### src/rtl/motor_pkg.sv
// motor_pkg: shared encodings for the motor command sequencer.
// Direction codes match the downstream direction decoder; the state codes are
// kept as plain localparams so that legacy tooling sees simple 2-bit constants.
package motor_pkg;

    // Direction codes presented on dir_out (dir_out[1] -> in1, dir_out[0] -> in0)
    typedef enum logic [1:0] {
        DIR_SPIN_R = 2'd0,  // right forward, left reverse
        DIR_SPIN_L = 2'd1,  // left forward, right reverse
        DIR_FWD    = 2'd2,  // both forward
        DIR_REV    = 2'd3   // both reverse
    } dir_e;

    // Sequencer states
    typedef logic [1:0] state_t;
    localparam state_t ST_IDLE = 2'd0;
    localparam state_t ST_DEAD = 2'd1;
    localparam state_t ST_RUN  = 2'd2;

endpackage

### src/rtl/motor_pwm_gen.sv
// motor_pwm_gen: free-running PWM counter with duty compare and a
// period-boundary flag. The counter sits at zero whenever the sequencer is not
// going to be in RUN next cycle, and restarts from zero on a command replacement.
module motor_pwm_gen #(
    parameter int PWM_BITS = 8
) (
    input  logic                clk,
    input  logic                reset,
    input  logic                run_i,      // sequencer is in RUN next cycle
    input  logic                restart_i,  // force count back to 0
    input  logic [PWM_BITS-1:0] duty_i,
    output logic                on_o,       // counter below duty
    output logic                wrap_o      // last cycle of the PWM period
);

    logic [PWM_BITS-1:0] cnt_q;
    logic [PWM_BITS-1:0] cnt_d;

    // Next count: advance while running, otherwise hold at the period start
    // NOTE: every always_comb output is assigned on all paths (here via a single
    // expression) so no latch is inferred.
    always_comb begin
        cnt_d = (run_i && !restart_i) ? cnt_q + PWM_BITS'(1) : '0;
    end

    // Counter register with synchronous reset
    // NOTE: sequential state uses non-blocking assignments so every register
    // samples the pre-edge values of its inputs.
    always_ff @(posedge clk) begin
        if (reset) begin
            cnt_q <= '0;
        end else begin
            cnt_q <= cnt_d;
        end
    end

    assign on_o   = (cnt_q < duty_i);
    assign wrap_o = &cnt_q;

endmodule

### src/rtl/motor_cmd_sequencer.sv
// motor_cmd_sequencer: accepts motion commands over valid/ready and drives the
// direction decoder plus a PWM-gated bridge enable. Any direction change, and
// any stop, passes through a bridge-off dead time first.
// Optional feature: define MOTOR_SEQ_RAMP_EN to ramp the effective duty by
// RAMP_STEP per PWM period instead of applying the commanded duty at once.
module motor_cmd_sequencer
    import motor_pkg::*;
#(
    parameter int PWM_BITS    = 8,
    parameter int DUR_BITS    = 16,
    parameter int DEAD_CYCLES = 64,
    parameter int RAMP_STEP   = 4
) (
    input  logic                clk,
    input  logic                reset,
    input  logic                cmd_valid,
    output logic                cmd_ready,
    input  logic [1:0]          cmd_dir,
    input  logic [PWM_BITS-1:0] cmd_duty,
    input  logic [DUR_BITS-1:0] cmd_periods,
    input  logic                stop,
    output logic [1:0]          dir_out,
    output logic                drive_en,
    output logic                busy,
    output logic                done
);

    localparam int                DEAD_W    = $clog2(DEAD_CYCLES + 1);
    localparam logic [DEAD_W-1:0] DEAD_LOAD = DEAD_W'(DEAD_CYCLES);

    state_t              state_q, state_d;
    logic [1:0]          dir_q, dir_d;          // direction driven to the decoder
    logic [1:0]          tgt_dir_q, tgt_dir_d;  // latched command direction
    logic [PWM_BITS-1:0] duty_q, duty_d;        // latched command duty (target)
    logic [DUR_BITS-1:0] periods_q, periods_d;  // latched run length, 0 = continuous
    logic [DUR_BITS-1:0] rem_q, rem_d;          // periods left in the current run
    logic [DEAD_W-1:0]   dead_q, dead_d;
    logic                stop_pend_q, stop_pend_d;
    logic                done_q, done_d;

    logic                accept;
    logic                restart;    // pwm counter back to 0 this edge
    logic                enter_run;  // RUN entered from IDLE or DEAD
    logic                pwm_on;
    logic                pwm_wrap;
    logic [PWM_BITS-1:0] duty_eff;

    assign cmd_ready = (state_q != ST_DEAD) && !stop;
    assign accept    = cmd_valid && cmd_ready;

    // Command latching and IDLE/DEAD/RUN sequencing
    always_comb begin
        state_d     = state_q;
        dir_d       = dir_q;
        tgt_dir_d   = tgt_dir_q;
        duty_d      = duty_q;
        periods_d   = periods_q;
        rem_d       = rem_q;
        dead_d      = dead_q;
        stop_pend_d = stop_pend_q;
        done_d      = 1'b0;
        restart     = 1'b0;
        enter_run   = 1'b0;

        if (accept) begin
            tgt_dir_d = cmd_dir;
            duty_d    = cmd_duty;
            periods_d = cmd_periods;
        end

        case (state_q)
            ST_IDLE, ST_RUN: begin
                if (state_q == ST_RUN && stop) begin
                    // Abort: bridge off for the dead time, then back to IDLE
                    state_d     = ST_DEAD;
                    dead_d      = DEAD_LOAD;
                    stop_pend_d = 1'b1;
                end else if (accept) begin
                    if (cmd_dir == dir_q) begin
                        // Same polarity: start (or replace) immediately
                        state_d   = ST_RUN;
                        rem_d     = cmd_periods;
                        restart   = 1'b1;
                        enter_run = (state_q == ST_IDLE);
                    end else begin
                        state_d = ST_DEAD;
                        dead_d  = DEAD_LOAD;
                    end
                end else if (state_q == ST_RUN && pwm_wrap && periods_q != '0) begin
                    if (rem_q <= DUR_BITS'(1)) begin
                        state_d = ST_IDLE;
                        done_d  = 1'b1;
                    end else begin
                        rem_d = rem_q - DUR_BITS'(1);
                    end
                end
            end
            ST_DEAD: begin
                if (stop) begin
                    stop_pend_d = 1'b1;
                end
                if (dead_q <= DEAD_W'(1)) begin
                    if (stop_pend_q || stop) begin
                        state_d     = ST_IDLE;
                        stop_pend_d = 1'b0;
                    end else begin
                        // New polarity is applied on the same edge RUN starts
                        state_d   = ST_RUN;
                        dir_d     = tgt_dir_q;
                        rem_d     = periods_q;
                        restart   = 1'b1;
                        enter_run = 1'b1;
                    end
                end else begin
                    dead_d = dead_q - DEAD_W'(1);
                end
            end
            default: begin
                state_d = ST_IDLE;
            end
        endcase
    end

    // Sequencer registers; reset drops any command in flight
    always_ff @(posedge clk) begin
        if (reset) begin
            state_q     <= ST_IDLE;
            dir_q       <= '0;
            tgt_dir_q   <= '0;
            duty_q      <= '0;
            periods_q   <= '0;
            rem_q       <= '0;
            dead_q      <= '0;
            stop_pend_q <= 1'b0;
            done_q      <= 1'b0;
        end else begin
            state_q     <= state_d;
            dir_q       <= dir_d;
            tgt_dir_q   <= tgt_dir_d;
            duty_q      <= duty_d;
            periods_q   <= periods_d;
            rem_q       <= rem_d;
            dead_q      <= dead_d;
            stop_pend_q <= stop_pend_d;
            done_q      <= done_d;
        end
    end

`ifdef MOTOR_SEQ_RAMP_EN
    logic [PWM_BITS-1:0] duty_eff_q, duty_eff_d;

    // One ramp step from cur toward tgt, never overshooting the target
    function automatic logic [PWM_BITS-1:0] ramp_toward(input logic [PWM_BITS-1:0] cur,
                                                        input logic [PWM_BITS-1:0] tgt);
        logic [PWM_BITS:0] step;
        logic [PWM_BITS:0] gap;
        step = (PWM_BITS + 1)'(RAMP_STEP);
        gap  = (cur < tgt) ? ({1'b0, tgt} - {1'b0, cur}) : ({1'b0, cur} - {1'b0, tgt});
        if (gap <= step) begin
            return tgt;
        end
        return (cur < tgt) ? cur + step[PWM_BITS-1:0] : cur - step[PWM_BITS-1:0];
    endfunction

    // Effective duty: zero on fresh RUN entry, one step per completed period
    always_comb begin
        duty_eff_d = duty_eff_q;
        if (enter_run) begin
            duty_eff_d = '0;
        end else if (state_q == ST_RUN && state_d == ST_RUN && !restart && pwm_wrap) begin
            duty_eff_d = ramp_toward(duty_eff_q, duty_q);
        end
    end

    // Effective duty register
    always_ff @(posedge clk) begin
        if (reset) begin
            duty_eff_q <= '0;
        end else begin
            duty_eff_q <= duty_eff_d;
        end
    end

    assign duty_eff = duty_eff_q;
`else
    logic unused_ramp;

    assign duty_eff    = duty_q;
    assign unused_ramp = enter_run ^ (RAMP_STEP != 0);
`endif

    motor_pwm_gen #(
        .PWM_BITS (PWM_BITS)
    ) u_pwm (
        .clk       (clk),
        .reset     (reset),
        .run_i     (state_d == ST_RUN),
        .restart_i (restart),
        .duty_i    (duty_eff),
        .on_o      (pwm_on),
        .wrap_o    (pwm_wrap)
    );

    assign drive_en = (state_q == ST_RUN) && pwm_on;
    assign busy     = (state_q != ST_IDLE);
    assign done     = done_q;
    assign dir_out  = dir_q;

endmodule

### config.mk
export PLATFORM = asap7
export DESIGN_NAME = motor_cmd_sequencer
export DESIGN_NICKNAME = d
export VERILOG_FILES = /design/src/rtl/motor_pkg.sv /design/src/rtl/motor_pwm_gen.sv /design/src/rtl/motor_cmd_sequencer.sv
export SDC_FILE = /design/constraint.sdc
export NUM_CORES = 1
export LEC_CHECK = 0
export BUFFER_PORTS_ARGS = -buffer_cell BUFx2_ASAP7_75t_R
export CAP_MARGIN = 15
export CORE_MARGIN = 2.5
export CORE_UTILIZATION = 40
export CORNER = TC
export DETAILED_ROUTE_END_ITERATION = 10
export GPL_ROUTABILITY_DRIVEN = 0
export PLACE_DENSITY = 0.66
export SYNTH_ARGS = -nofsm -noshare
export SYNTH_HDL_FRONTEND = slang
export SYNTH_SLANG_ARGS = --single-unit
### constraint.sdc
# times in ps, capacitances in fF
create_clock -name clk -period 423 [get_ports clk]
set_input_delay 84.6 -clock clk [delete_from_list [all_inputs] [get_ports clk]]
set_output_delay 84.6 -clock clk [all_outputs]
set_load 0.5 [all_outputs]
==> metrics.txt, run 1 <==
mapped cell area roughly 52 sq um; share of cells above drive strength 1 39.7%; fin crit period roughly 400 ps; critical-path cell list INVx1 > OA21x2 > OA31x2 > AO221x1 > AO32x1 > NAND3x1 > BUFx2; routed vias 3,749; CTS Root Cell BUFx4; synthesized net count 428; logic gate share of total power 35.6%; ant diodes 0; vias per cell 7.28; Post-Route WL about 1100 um; Buf/Inv on CP 2; MaxCap Viol Count 0; R2R depth 7; launch point of the worst path u_pwm.cnt_q[0]$_SDFF_PP0_; Final Hold Fails 0; reg-to-reg endpoint rem_q[4]$_SDFFE_PP0P_; clock skew 3.69 ps; ANT nets after route 0; Crit. End Element output port; Die X 16.4 um; Synth area leaders DFFHQNx1, OA211x2, NAND2x1; clock buffer depth 2; Tightest Hold Check Type primary input to register; Sequential Power Share a little under two fifths; post-route design area 57.8 sq um; area leader, netlist DFFHQNx1; count leader, synth DFFHQNx1; Power Density between 10,000 and 15,000 mW/mm^2; cts hold-fix bufs 0; Syn-to-layout area delta 11.1%; maximum VDD drop 0.00242 V; number of synthesis warnings 1; Slew headroom 44.5%; Site Rows 41; first-pass GRT wire length 1700 um; I/O Buffers 35; CTS tree done; Max Slew Vio Count 0; Min-Delay Path Depth 2; Avg WL per Cell 2.05 um; XOR/XNOR share of the synthesized area 6.47%; grt total ovfl 0; Simple-Gate Fraction of Synth Area 28.3%; async set-reset flop share out of synthesis 0%; post_cts resized 0; Synth Register Bits 63; CP max stage cell DFFHQNx1; CP startpoint kind register; worst skew pair latency 63 ps; num ports 36; Psw 0.171 mW; CORE AREA 126 sq um; synthesized instance count 398; sequential element share of the synthesized area 35.3%; Num CTS Buffers 9; Worst Path Required 338 ps; 1st-iter DRT viols between 100 and 150; Max FO, Critical Path 5; switching power share of the total slightly below 30%; CTS Sinks 63; DRC viols 0; Crit Path Category register to output port; Setup TNS Final 0 ps; Post-synth top cells DFFHQNx1, NAND2x1, OA211x2, AO21x1, BUFx2; fmax 2540 MHz; largest family of logic cells by synthesized area simple AND/OR/NAND/NOR gates; syn_area_per_cell approximately 0.13 sq um; die area 269 sq um; Clock Pin Slew Worst Setup and Hold Paths 21 ps; DRT Pass-1 Iters 4; Hold Crit Endpoint duty_eff[0]$_SDFFE_PP0P_; number of global-route vias before repair 3,476; Largest delay share family, worst path compound AO/OA/AOI/OAI gates; top cell type's share of synthesized area between 30% and 40%; post-CTS setup buffer count 0; H-Tree Depth 3; final setup fails 0; Final period util around 93%; placed cell area 55.8 sq um; critical path arrival 309 ps; status finished, final reports clean; Clk pwr share 26.6%; largest net degree at the start of global routing 45; RSZ-0062 raised after global routing no; hold_sp cmd_duty[0]; area share of fa/ha/maj cells after synthesis 0.252%; Starting Density 41.5%; Layout Nets 458; library cells used by synthesis 33; Reg-to-Reg Start rem_q[5]$_SDFFE_PP0P_; Die Span Y 16.4 um; GRT Total Usage around 4.9%; leakage power roughly 51 nW; P_int 0.412 mW; slowest stage delay, CP 68 ps; R2R Setup Slk 45 ps; top_reg_cell synth DFFHQNx1; Worst Tran Pin Value between 150 and 200 ps; Compound-Gate Fraction of Synth Area 23.7%; final hold slack 51.8 ps; detailed placer's ending HPWL 755 um
==> cell families (layout without fill, tap and decap cells) <==
kind of cell,Yosys count,count (layout)
buf+inv,48,83
xor+xnor,21,21
fa+ha+maj,1,1
flops,63,63
compound gates,108,108
simple gates,157,157
==> cells in the final DEF (no fill, tap or decap), types with 10 or more instances in the layout <==
cell type / n
NOR2x1: 16
NAND2x1: 39
BUFx2: 37
OR4x1: 13
AOI21x1: 10
DFFHQNx1: 63
AND4x1: 16
AND3x1: 20
AND2x2: 10
XNOR2x2: 15
OAI21x1: 16
INVx1: 22
OA21x2: 16
OA211x2: 31
AO21x1: 24
OR2x2: 20
==> per-stage QoR <==
stage          power (mW)  util (%)  setup WS (ps)  cells
2_1_floorplan       0.416         -           91.6    398
3_3_place_gp        0.433      44.4           53.6    499
3_5_place_dp        0.435      44.4           48.9    499
4_1_cts             0.586      46.1           25.8    515
5_1_grt             0.602      46.1           15.9    515
6_report            0.583      46.1           29.1    515
==> how the worst max path moves through the flow <==
stage	slack, ps	cells after the start	end
after floorplan	92	7	rem_q[0]$_SDFFE_PP0P_
after global placement	54	7	rem_q[0]$_SDFFE_PP0P_
after detailed placement	49	7	rem_q[0]$_SDFFE_PP0P_
after CTS	26	7	drive_en
after global routing	16	7	drive_en
final	29	7	drive_en
==> power groups by stage <==
stage	combinational, mW	clock (mW)	sequential, mW
finish	0.208	0.155	0.220
CTS	0.208	0.158	0.220
detailed placement	0.207	0	0.227
global placement	0.206	0	0.227
floorplan	0.191	0	0.225
global route	0.217	0.163	0.222
==> routing by layer <==
metal | up-vias | GRT usage, % | wire length (um)
M5 | 0 | 1.85 | 52
M7 | - | 0 | 0
M2 | 2047 | 10.8 | 428
M4 | 38 | 2.15 | 85
M6 | 0 | 0 | 0
M3 | 177 | 8.95 | 492
M1 | 1487 | - | -
==> registers in the layout, indices dropped and copies added (netlist names) <==
signal	cells
u_pwm.cnt_q	8
periods_q	16
duty_eff	8
stop_pend_q	1
state_q	2
rem_q	16
tgt_dir_q	2
done	1
dir_out	2
dead_q	7
==> cell type report <==
class / instances / area, sq um
inverters: 22 / 0.962
flip-flops and latches: 63 / 18.4
multi-input cells: 287 / 30.5
fillers: 629 / 67.7
repair buffers: 45 / 3.48
clock buffers: 16 / 2.08
well taps: 82 / 2.39
No activity file was read; power rests on OpenSTA's default activity.
==> inputs of run 2 (changes only) <==
--- a/config.mk
+++ b/config.mk
@@ -8,11 +8,11 @@
 export BUFFER_PORTS_ARGS = -buffer_cell BUFx2_ASAP7_75t_R
 export CAP_MARGIN = 15
 export CORE_MARGIN = 2.5
-export CORE_UTILIZATION = 40
+export CORE_UTILIZATION = 60
 export CORNER = TC
 export DETAILED_ROUTE_END_ITERATION = 10
 export GPL_ROUTABILITY_DRIVEN = 0
-export PLACE_DENSITY = 0.66
+export PLACE_DENSITY = 0.89
 export SYNTH_ARGS = -nofsm -noshare
 export SYNTH_HDL_FRONTEND = slang
 export SYNTH_SLANG_ARGS = --single-unit
==> run 2 against run 1 <==
Effect of this change: hold slack worse by 4.6 ps; wire length decreased by 2.2%; worst setup slack worse by 3.6 ps; clock power decreased by 7%; core utilization is 23 points higher; clock skew up 3.0 ps; maximum frequency decreased by 0.91%; critical path type unchanged; largest cell class unchanged; largest power group unchanged.
==> metrics.txt, run 2 (synthesis results as in run 1) <==
Die Span Y 14.3 um (-13%); largest net degree at the start of global routing 42 (-6.7%); Hold Crit Endpoint duty_eff[0]$_SDFFE_PP0P_; slowest stage delay, CP 71 ps (+3 ps); first-pass GRT wire length 1650 um (-2.5%); final setup fails 0 (unchanged); R2R Setup Slk 52 ps (+6 ps); MaxCap Viol Count 0 (unchanged); worst skew pair latency 64 ps (about the same); total power draw 0.574 mW (-1.6%); detailed placer's ending HPWL 741 um (-1.9%); CORE AREA 82.3 sq um (-34%); critical-path cell list INVx1 > OA21x2 > OA31x2 > AO221x1 > AO32x1 > NAND3x1 > BUFx2; CTS Sinks 63 (unchanged); Max FO, Critical Path 5 (unchanged); pre-CTS WS 49.6 ps (+0.699 ps); Largest delay share family, worst path compound AO/OA/AOI/OAI gates; post-route design area 57.2 sq um (-1.0%); Layout Nets 457 (-0.22%); Setup TNS Final 0 ps (unchanged); critical path arrival 313 ps (+4 ps); placed cell area 55.3 sq um (-0.78%); ant diodes 0 (unchanged); Final period util 94.0% (+0.85 points); num ports 36 (unchanged); vias per cell 7.59 (+4.3%); Buf/Inv on CP 2 (unchanged); Crit Path Category register to output port; fmax 2520 MHz (-0.91%); leakage power 50.7 nW (-0.47%); Reg-to-Reg Start u_pwm.cnt_q[0]$_SDFF_PP0_; post-route core utilization 69.6% (+23 points); Die X 14.3 um (-13%); clock skew 6.72 ps (+3.03 ps); Post-Route WL 1030 um (-2.2%); post-CTS setup buffer count 0 (unchanged); fillcell total 411 (-35%); clock buffer depth 2 (unchanged); CTS tree done; most common cell after layout, fill and taps aside DFFHQNx1; Power Density 10,000 mW/mm^2 (-0.56%); maximum VDD drop 0.00341 V (+41%); DRC viols 0 (unchanged); RSZ-0062 raised after global routing no; CP max stage cell DFFHQNx1; Crit. End Element output port; Avg WL per Cell 2.08 um (+1.2%); CTS Root Cell BUFx2; Clock Pin Slew Worst Setup and Hold Paths 35 ps (+13 ps); Worst Tran Pin Value 135 ps (-42.5 ps); status finished, final reports clean; setup ws final 25.5 ps (-3.60 ps); hold_sp cmd_duty[0]; I/O Buffers 35 (unchanged); Tightest Hold Check Type primary input to register; DRT Pass-1 Iters 4 (unchanged); Site Rows 33 (-20%); GRT Total Usage 5.99% (+1.1 points); Final Hold Fails 0 (unchanged); grt total ovfl 0 (unchanged); Starting Density 63.3% (+22 points); Syn-to-layout area delta 9.97%; Max Slew Vio Count 0 (unchanged); Slew headroom 57.8% (+13 points); top flop regs periods_q (16), rem_q (16); Worst Path Required 338 ps (about the same); number of global-route vias before repair 3,505 (+0.83%); Num CTS Buffers 9 (unchanged); reg-to-reg endpoint rem_q[0]$_SDFFE_PP0P_; fin crit period 397 ps (+3.60 ps); share of cells above drive strength 1 39.6% (-0.14 points); CP startpoint kind register; most frequent cells in the layout DFFHQNx1, BUFx2, NAND2x1; post_cts resized 0 (unchanged); die area 205 sq um (-24%); H-Tree Depth 3 (unchanged); ANT nets after route 0 (unchanged); R2R depth 6 (-1); Min-Delay Path Depth 2 (unchanged); 1st-iter DRT viols 139 (+19%); cts hold-fix bufs 0 (unchanged); routed vias 3,781 (+0.85%)
-- run 2: cell types whose count changed in the layout (fill, tap and decap cells not counted) --
cell and change:
BUFx24 +1, BUFx2 +10, BUFx10 -1, BUFx3 -2, BUFx4 -9
-- run 2: where the power goes --
part	total, mW	internal [mW]	switching [mW]
combinational	0.209	0.120	0.0892
sequential	0.220	0.201	0.0191
clock	0.144	0.0809	0.0634
total	0.574	0.402	0.172
-- run 2: cell type report --
type	count	area, sq um	area share (%)
clock buffer	16	1.92	3.36
inverter	22	0.962	1.68
multi-input combinational	287	30.5	53.4
sequential	63	18.4	32.1
tap	66	1.92	3.36
timing repair buffer	44	3.51	6.14
-- run 2: worst max path at each step --
stage | start | endpoint | cells after the start
global placement | stop | rem_q[4]$_SDFFE_PP0P_ | 7
CTS | u_pwm.cnt_q[0]$_SDFF_PP0_ | drive_en | 7
global route | u_pwm.cnt_q[0]$_SDFF_PP0_ | drive_en | 7
floorplan | stop | rem_q[0]$_SDFFE_PP0P_ | 7
detailed placement | stop | rem_q[2]$_SDFFE_PP0P_ | 7
finish | u_pwm.cnt_q[0]$_SDFF_PP0_ | drive_en | 7
-- run 2: metrics by stage --
step / cells / hold WS, ps
2_1_floorplan: 398 / 55.7
3_3_place_gp: 482 / 57.4
3_5_place_dp: 482 / 58.7
4_1_cts: 498 / 47.5
5_1_grt: 498 / 41.4
6_report: 498 / 47.3
-- run 2: per-layer routing --
layer | global-route usage (%) | wire (um) | vias to the layer above
M7 | 0 | 0 | -
M6 | 0 | 0 | 0
M5 | 2.66 | 56 | 0
M4 | 1.91 | 83 | 47
M3 | 12.1 | 520 | 198
M2 | 12.3 | 373 | 2051
M1 | - | - | 1485
==> inputs of run 3 (changes only) <==
--- a/config.mk
+++ b/config.mk
@@ -13,6 +13,7 @@
 export DETAILED_ROUTE_END_ITERATION = 10
 export GPL_ROUTABILITY_DRIVEN = 0
 export PLACE_DENSITY = 0.89
+export SETUP_SLACK_MARGIN = 30.0
 export SYNTH_ARGS = -nofsm -noshare
 export SYNTH_HDL_FRONTEND = slang
 export SYNTH_SLANG_ARGS = --single-unit
==> run 3 against run 2 <==
Effect of this change: flip-flop and latch count unchanged; final area up 0.79%; hold slack gained 0.17 ps; critical path depth unchanged; sequential share of layout area down 0.25 points; first-iteration DRC count up 3.6%; critical endpoint unchanged; largest cell class unchanged; largest power group unchanged.
==> metrics.txt, run 3 (synthesis results as in run 1) <==
pre-CTS WS 49.6 ps (unchanged); critical path arrival 299 ps (-14 ps); number of global-route vias before repair 3,508 (+0.086%); Starting Density 63.3% (unchanged); routed vias 3,830 (+1.3%); vias per cell 7.61 (+0.29%); P_int 0.402 mW (about the same); Tightest Hold Check Type primary input to register; detailed placer's ending HPWL 741 um (unchanged); most frequent cells in the layout DFFHQNx1, BUFx2, NAND2x1; fmax 2610 MHz (+3.6%); Max FO, Critical Path 4 (-1); final hold slack 47.4 ps (+0.172 ps); status finished, final reports clean; I/O Buffers 35 (unchanged); worst skew pair latency 64 ps (about the same); leakage power 51.8 nW (+2.2%); Psw 0.172 mW (about the same); Final Hold Fails 0 (unchanged); MaxCap Viol Count 0 (unchanged); first-pass GRT wire length 1660 um (+0.12%); 1st-iter DRT viols 144 (+3.6%); H-Tree Depth 3 (unchanged); Die Span Y 14.3 um (unchanged); Site Rows 33 (unchanged); Num CTS Buffers 9 (unchanged); R2R depth 7 (+1); fin crit period 384 ps (-13.6 ps); Worst Path Required 338 ps (about the same); Final period util 90.7% (-3.2 points); Power Density 9950 mW/mm^2 (-0.78%); cts hold-fix bufs 0 (unchanged); switching power share of the total 29.9% (about the same); die area 205 sq um (unchanged); setup ws final 39.2 ps (+13.6 ps); DRC viols 0 (unchanged); Avg WL per Cell 2.07 um (-0.32%); Slew headroom 56.9% (-0.91 points); M3 wire len 527 um (+1.3%); clock buffer depth 2 (unchanged); M2 wire length 377 um (+1.1%); Crit. End Element output port; Worst Tran Pin Value 138 ps (+2.93 ps); Sequential Power Share 38.4% (about the same); Post-Route WL 1040 um (+0.68%); ANT nets after route 0 (unchanged); CORE AREA 82.3 sq um (unchanged); Clk pwr share 25.1% (about the same); CTS tree done; Die X 14.3 um (unchanged); Layout Nets 462 (+1.1%); Setup TNS Final 0 ps (unchanged); DRT Pass-1 Iters 4 (unchanged); largest net degree at the start of global routing 42 (unchanged); final setup fails 0 (unchanged); CP startpoint kind register; Syn-to-layout area delta 10.8%; M4 wire len 80 um (-3.6%); CTS Sinks 63 (unchanged); CTS Root Cell BUFx2; logic gate share of total power 36.4% (about the same); Min-Delay Path Depth 2 (unchanged); ant diodes 0 (unchanged); RSZ-0062 raised after global routing yes; GRT Total Usage 6.00% (+0.0066 points); num ports 36 (unchanged); Max Slew Vio Count 0 (unchanged); grt total ovfl 0 (unchanged); most common cell after layout, fill and taps aside DFFHQNx1; Clock Pin Slew Worst Setup and Hold Paths 34 ps (about the same); clock skew 6.68 ps (-0.0387 ps); top flop regs periods_q (16), rem_q (16); maximum VDD drop 0.00341 V (about the same); Crit Path Category register to output port; share of cells above drive strength 1 40.5% (+0.92 points)
==> run 3: changes by cell type in the layout (fill, tap and decap cells not counted) <==
cell / change
BUFx3: +5
INVx1: -1
INVx2: +1
==> run 3: worst paths after layout <==
check | start | to | slack (ps)
hold reg to reg | dead_q[6]$_SDFFE_PP0P_ | dead_q[6]$_SDFFE_PP0P_ | 59
hold / removal | cmd_duty[5] | duty_eff[5]$_SDFFE_PP0P_ | 47
setup / recovery | u_pwm.cnt_q[3]$_SDFF_PP0_ | drive_en | 39
setup reg to reg | u_pwm.cnt_q[0]$_SDFF_PP0_ | rem_q[0]$_SDFFE_PP0P_ | 40
==> run 3: critical path, stage by stage, from the launching register on <==
cell and delay (ps):
DFFHQNx1 68, INVx1 19, AO211x2 25, OA31x2 28, AO221x1 29, AO32x1 33
NAND3x1 13, BUFx2 21
==> run 3: metrics by stage <==
stage | util, % | power, mW | cells | cell area (sq um)
global placement | 67.2 | 0.432 | 482 | 55.3
finish | 70.1 | 0.574 | 503 | 57.7
floorplan | - | 0.416 | 398 | 52.1
CTS | 69.7 | 0.573 | 499 | 57.3
detailed placement | 67.2 | 0.435 | 482 | 55.3
global route | 70.1 | 0.590 | 503 | 57.7
==> run 3: power groups by stage <==
stage / Sequential [mW] / Clock, mW / Combinational (mW)
2_1_floorplan: 0.225 / 0 / 0.191
3_3_place_gp: 0.227 / 0 / 0.205
3_5_place_dp: 0.228 / 0 / 0.207
4_1_cts: 0.220 / 0.145 / 0.208
5_1_grt: 0.222 / 0.152 / 0.217
6_report: 0.220 / 0.144 / 0.209
==> run 3: area by class of cell <==
type                            count  area, sq um
Sequential cell                    63         18.4
Timing Repair Buffer               49         3.95
Fill cell                         411         24.6
Tap cell                           66         1.92
Clock buffer                       16         1.92
Inverter                           22        0.977
Multi-Input combinational cell    287         30.5
==> run 3: repair_timing <==
action / CTS / global route
setup buffers: 1 / 4
gates resized for setup: 0 / 1
cloned: 0 / 0
setup endpoints to repair: 1 / 1
==> run 3: metal layers <==
metal  share of wire, %  global-route usage (%)  up-vias
M1                    -                       -     1495
M2                   36                    12.3     2072
M6                    0                       0        0
M7                    0                       0        -
M3                   51                    12.2      214
M5                  5.5                    2.66        0
M4                  7.7                    1.91       49
